`src/rtl/jstk_spi_ctrl.sv`:
```
// jstk_spi_ctrl: SPI mode-0 master that runs one 5-byte PmodJSTK2 exchange per SNDREC rising edge.
// Optional macro JSTK_SNDREC_SYNC_EN adds a 2-flop synchronizer on SNDREC (+2 cycles latency).
`default_nettype none
`timescale 1ns/1ps

module jstk_spi_ctrl #(
  parameter int SCLK_HALF = 6,
  parameter int SS_SETUP  = 180,
  parameter int BYTE_GAP  = 180
) (
  input  logic        CLK,
  input  logic        RST,
  input  logic        SNDREC,
  input  logic [7:0]  DIN,
  input  logic        MISO,
  output logic        SS,
  output logic        SCLK,
  output logic        MOSI,
  output logic        BUSY,
  output logic [39:0] DOUT,
  output logic        DVALID
);

  localparam int MAX_A   = (SS_SETUP > BYTE_GAP) ? SS_SETUP : BYTE_GAP;
  localparam int MAX_CNT = (MAX_A > SCLK_HALF) ? MAX_A : SCLK_HALF;
  localparam int CW      = $clog2(MAX_CNT + 1);

  localparam logic [CW-1:0] SETUP_LAST = CW'(SS_SETUP - 1);
  localparam logic [CW-1:0] HALF_LAST  = CW'(SCLK_HALF - 1);
  localparam logic [CW-1:0] GAP_LAST   = CW'(BYTE_GAP - 1);

  localparam logic [2:0] S_IDLE  = 3'd0;
  localparam logic [2:0] S_SETUP = 3'd1;
  localparam logic [2:0] S_XFER  = 3'd2;
  localparam logic [2:0] S_GAP   = 3'd3;
  localparam logic [2:0] S_DONE  = 3'd4;

  logic [2:0]    state, next_state;
  logic [CW-1:0] cnt;
  logic          phase;
  logic [2:0]    bit_cnt;
  logic [2:0]    byte_cnt;
  logic [7:0]    cmd;
  logic [39:0]   rx_shift;
  logic [39:0]   dout_r;
  logic          mosi_r;
  logic          sndrec_cur, sndrec_prev;
  logic          sndrec_in;

  logic start, setup_end, half_end, gap_end, bit_end, byte_end, last_byte;

`ifdef JSTK_SNDREC_SYNC_EN
  logic sync_ff1, sync_ff2;

  always_ff @(posedge CLK or negedge RST) begin
    if (!RST) begin
      sync_ff1 <= 1'b0;
      sync_ff2 <= 1'b0;
    end else begin
      sync_ff1 <= SNDREC;
      sync_ff2 <= sync_ff1;
    end
  end

  assign sndrec_in = sync_ff2;
`else
  assign sndrec_in = SNDREC;
`endif

  always_ff @(posedge CLK or negedge RST) begin
    if (!RST) begin
      sndrec_cur  <= 1'b0;
      sndrec_prev <= 1'b0;
    end else begin
      sndrec_cur  <= sndrec_in;
      sndrec_prev <= sndrec_cur;
    end
  end

  assign start     = sndrec_cur & ~sndrec_prev & (state == S_IDLE);
  assign setup_end = (cnt == SETUP_LAST);
  assign half_end  = (cnt == HALF_LAST);
  assign gap_end   = (cnt == GAP_LAST);
  assign bit_end   = phase & half_end;
  assign byte_end  = bit_end & (bit_cnt == 3'd7);
  assign last_byte = (byte_cnt == 3'd4);

  always_ff @(posedge CLK or negedge RST) begin
    if (!RST) state <= S_IDLE;
    else      state <= next_state;
  end

  always_comb begin
    next_state = state;
    case (state)
      S_IDLE:  if (start)     next_state = S_SETUP;
      S_SETUP: if (setup_end) next_state = S_XFER;
      S_XFER:  if (byte_end)  next_state = last_byte ? S_DONE : S_GAP;
      S_GAP:   if (gap_end)   next_state = S_XFER;
      S_DONE:                 next_state = S_IDLE;
      default:                next_state = S_IDLE;
    endcase
  end

  always_comb begin
    SS     = ~((state == S_SETUP) | (state == S_XFER) | (state == S_GAP));
    SCLK   = (state == S_XFER) & phase;
    BUSY   = (state != S_IDLE);
    DVALID = (state == S_DONE);
    MOSI   = mosi_r;
    DOUT   = dout_r;
  end

  // Phase counter, bit/byte counters, shifters; MOSI changes only at the start of a low phase.
  always_ff @(posedge CLK or negedge RST) begin
    if (!RST) begin
      cnt      <= '0;
      phase    <= 1'b0;
      bit_cnt  <= 3'd0;
      byte_cnt <= 3'd0;
      cmd      <= 8'h00;
      rx_shift <= '0;
      mosi_r   <= 1'b0;
    end else begin
      case (state)
        S_IDLE: begin
          mosi_r <= 1'b0;
          if (start) begin
            cmd      <= DIN;
            cnt      <= '0;
            phase    <= 1'b0;
            bit_cnt  <= 3'd0;
            byte_cnt <= 3'd0;
            rx_shift <= '0;
          end
        end
        S_SETUP: begin
          if (setup_end) begin
            cnt    <= '0;
            phase  <= 1'b0;
            mosi_r <= cmd[7];
          end else begin
            cnt <= cnt + CW'(1);
          end
        end
        S_XFER: begin
          if (half_end) begin
            cnt   <= '0;
            phase <= ~phase;
            if (!phase) begin
              rx_shift <= {rx_shift[38:0], MISO};
            end else if (bit_cnt == 3'd7) begin
              bit_cnt  <= 3'd0;
              byte_cnt <= byte_cnt + 3'd1;
              mosi_r   <= 1'b0;
            end else begin
              bit_cnt <= bit_cnt + 3'd1;
              mosi_r  <= (byte_cnt == 3'd0) ? cmd[3'd6 - bit_cnt] : 1'b0;
            end
          end else begin
            cnt <= cnt + CW'(1);
          end
        end
        S_GAP: begin
          if (gap_end) begin
            cnt   <= '0;
            phase <= 1'b0;
          end else begin
            cnt <= cnt + CW'(1);
          end
          mosi_r <= 1'b0;
        end
        default: mosi_r <= 1'b0;
      endcase
    end
  end

  always_ff @(posedge CLK or negedge RST) begin
    if (!RST)
      dout_r <= '0;
    else if ((state == S_XFER) && (next_state == S_DONE))
      dout_r <= rx_shift;
  end

endmodule

`default_nettype wire

```
`config.mk`:
```
export PLATFORM = asap7
export DESIGN_NAME = jstk_spi_ctrl
export DESIGN_NICKNAME = d
export VERILOG_FILES = /design/src/rtl/jstk_spi_ctrl.sv
export SDC_FILE = /design/constraint.sdc
export NUM_CORES = 1
export LEC_CHECK = 0
export BUFFER_PORTS_ARGS = -buffer_cell BUFx2_ASAP7_75t_R
export CAP_MARGIN = 10
export CORE_MARGIN = 2
export CORE_UTILIZATION = 50
export CORNER = BC
export CTS_BUF_LIST = BUFx16f_ASAP7_75t_R
export DETAILED_ROUTE_END_ITERATION = 16
export PLACE_DENSITY = 0.74
export SLEW_MARGIN = 10
export SYNTH_ARGS = -nofsm -noshare
export SYNTH_HDL_FRONTEND = slang
export SYNTH_SLANG_ARGS = --single-unit
export TNS_END_PERCENT = 1
```
`constraint.sdc`:
```
# times in ps, capacitances in fF
create_clock -name CLK -period 190 [get_ports CLK]
set_input_delay 38 -clock CLK [delete_from_list [all_inputs] [get_ports CLK]]
set_output_delay 38 -clock CLK [all_outputs]
set_load 3 [all_outputs]
```
==> flow_summary.json <==
{
  "dp_slack_ps": -6.13,
  "ys_types": 31,
  "fin_crit_sh": 1.03,
  "die_x_um": 16.1,
  "critPathKind": "register to register",
  "synthCells": 445,
  "die_area_um2": 260,
  "ys_seq_area_frac": 0.563,
  "r2r_slack_ps": -5,
  "hpwl_um": 943,
  "routedWlPerCell_um": 1.78,
  "rows": 44,
  "synth-seq-cells": 109,
  "worstMarginPinSlew_ps": 119,
  "cap_violations": 0,
  "netlist_area_um2": 73.4,
  "synth.area.top_cells": "DFFASRHQNx1 56%, OAI22x1 8.3%, OA21x2 6.5%",
  "postRouteWirelength_mm": 1.32,
  "slew_violations": 0,
  "status": "finished, violations left",
  "required_ps": 213,
  "finClkSkew_ps": 3.79,
  "drt_iter0_drc": 161,
  "initial_core_util": 0.513,
  "grt-ovfl-total": 0,
  "vias": 4857,
  "final_area_um2": 93.2,
  "holdPathEnd": "sndrec_cur$_DFF_PN0_",
  "crit_fanout": 13,
  "layout-drive-gt1-share": 0.312,
  "cpPeakStageDelay_ps": 43,
  "synth_warnings": 1,
  "fin_util": 0.652,
  "powerDensity_nw_per_um2": 19700,
  "hp-class": "input port to register",
  "root_buffer": "BUFx16f",
  "synth.top_cell.area_share": 0.563,
  "clk_transition_reported_paths_ps": 11,
  "grt.total_usage": 0.0635,
  "vdd_drop_max_v": 0.00765,
  "insertion_delay_ps": 39,
  "io_buffers": 56,
  "hold_viol": 0,
  "min-delay-start": "SNDREC",
  "antenna_cells": 0,
  "syn_area_per_cell_um2": 0.165,
  "synth_top_area_cell": "DFFASRHQNx1",
  "fillers": 722,
  "area_delta_synth_final_pct": 27.1,
  "cp_cell_sequence": "INVx1 -> AND4x1 -> AND2x4 -> AND4x2 -> BUFx6f -> BUFx12f -> OA21x2",
  "boundaryPins": 57,
  "coreArea_um2": 143,
  "crit_slowest_cell": "DFFASRHQNx1",
  "rsz0062_at_grt": "true",
  "critPathCaptureType": "register",
  "synthFlopType": "DFFASRHQNx1",
  "failed_checks": "setup timing",
  "postRouteAntennaNets": 0,
  "cts_sinks": 109,
  "p_total_w": 0.00184,
  "fmax_ghz": 5.12,
  "routabilityCongestion": 0.532,
  "final-setup-viol-count": 46,
  "critPathArrivalTime_ps": 219,
  "dpl_cell_area_um2": 86.4,
  "grt_pass1_vias": 4543,
  "dr.pass1.iters": 3,
  "maxSlewHeadroom": 0.627,
  "reg2reg_depth": 7,
  "drc": 0,
  "grt_pass1_wl_mm": 2.20,
  "tritoncts": "done",
  "hold_depth": 2,
  "htree_num_levels": 3,
  "final.setup.worst_slack_ps": -5.49,
  "cp-start-kind": "register",
  "via_per_inst": 6.52,
  "grt_max_degree": 63,
  "final_nets": 664,
  "cts_buffer_depth": 2,
  "cts_made_buffers": 9,
  "min_period_ps": 195,
  "timing.rr.start": "cnt[0]$_DFFE_PN0P_",
  "p_leak_nw": 50.7,
  "async_reset_ff_frac": 1.00,
  "r2r-end": "DOUT[24]$_DFFE_PN0P_",
  "die_height_um": 16.1,
  "fin_tns_setup_ps": -160
}
## power breakdown
| group | switching [W] | internal (W) | leakage [nW] |
|---|---|---|---|
| sequential | 0.0000391 | 0.000591 | 11.1 |
| combinational | 0.000192 | 0.000193 | 36.1 |
| clock | 0.000364 | 0.000458 | 3.47 |
## kinds of logic (layout without fill, tap and decap cells)
kind of cell / Yosys count / after routing / synth area share
compound gates: 133 / 133 / 0.211
buf+inv: 92 / 196 / 0.0855
simple gates: 110 / 110 / 0.139
other cells: 1 / 109 / 0.000596
flops: 109 / 109 / 0.563
## cells in the mapped netlist, drive strengths merged, types with 4 or more instances
master     number
AND2            8
AND3            7
AND4            7
AND5            4
AO21           24
AOI21           5
BUF            28
DFFASRHQN     109
INV            64
NAND2          51
NOR2           16
OA21           47
OAI22          42
OR2             4
OR3             6
## state kept, by name (all words and copies together), names as in the netlist
register,cells
sndrec_prev,1
cnt,8
sndrec_cur,1
bit_cnt,3
DOUT,40
MOSI,1
byte_cnt,3
state,3
phase,1
rx_shift,40
cmd,8
## cell type report
type | instances | area, um^2 | area share
sequential | 109 | 41.3 | 0.443
multi-input combinational | 243 | 26.3 | 0.282
timing repair buffer | 116 | 11.4 | 0.123
tie | 109 | 4.77 | 0.0511
clock buffer | 9 | 2.89 | 0.0310
inverter | 64 | 2.83 | 0.0303
tap | 88 | 2.57 | 0.0275
clock inverter | 7 | 1.11 | 0.0119
## layout by cell type (no fill, tap or decap), types with 2 or more instances in the layout
master	Yosys	layout
OAI22x1	42	42
OA21x2	47	47
OA211x2	3	3
AND2x2	6	5
BUFx16f	0	9
OR3x1	6	6
OR4x1	2	2
AO32x1	3	3
AND3x1	7	5
DFFASRHQNx1	109	109
OR2x2	4	4
BUFx2	11	55
INVx2	1	2
AND2x4	2	3
OR5x1	3	3
NOR2x1	16	16
BUFx3	5	37
AND3x4	0	2
BUFx12f	4	4
BUFx4f	0	2
AO21x1	24	24
AND5x1	4	4
INVx4	0	3
AND4x1	7	5
OAI21x1	3	3
INVx1	63	62
AOI22x1	2	2
BUFx6f	8	17
AO221x1	2	2
NAND2x2	0	2
AOI21x1	5	5
AND4x2	0	2
NAND2x1	51	49
TIEHIx1	1	109
## stage by stage
stage	cells	hold slack (ps)
after floorplan	553	21.1
after global placement	716	33.2
after detailed placement	716	33.7
after CTS	742	8.41
after global routing	745	9.31
final	745	10.1
## timing repair
item	CTS	global route
cloned	3	0
setup buffers	7	3
endpoints found under the setup margin	81	89
endpoints found under the hold margin	1	0
gates resized for setup	22	12
hold buffers	1	0
pin swaps	7	33
## per-layer routing
layer / GRT usage / wire, um / part of all wire / vias up
M7: 0 / 0 / 0 / -
M6: 0 / 0 / 0 / 0
M5: 0.0198 / 33 / 0.025 / 0
M4: 0.0180 / 123 / 0.093 / 41
M3: 0.125 / 665 / 0.50 / 292
M2: 0.147 / 500 / 0.38 / 2729
M1: - / - / - / 1795
## worst max-delay path: cells and delay by family (launching register included)
family	cells	cell delay, ps
AOI/OAI and AO/OA	1	17
DFF	1	43
buffers and inverters	3	47
and+or+nand+nor	3	69
## how the worst max path moves through the flow
stage / startpoint / endpoint / slack, ps / cells past startpoint
after CTS: state[2]$_DFF_PN0_ / SCLK / -3 / 4
after global routing: cnt[0]$_DFFE_PN0P_ / DOUT[14]$_DFFE_PN0P_ / -10 / 8
final: cnt[0]$_DFFE_PN0P_ / DOUT[24]$_DFFE_PN0P_ / -5 / 7
after global placement: cnt[0]$_DFFE_PN0P_ / cnt[7]$_DFFE_PN0P_ / -2 / 6
after detailed placement: cnt[0]$_DFFE_PN0P_ / cnt[2]$_DFFE_PN0P_ / -6 / 6
after floorplan: cnt[2]$_DFFE_PN0P_ / DOUT[0]$_DFFE_PN0P_ / -14 / 7
Power figures use the tool's default switching activity.
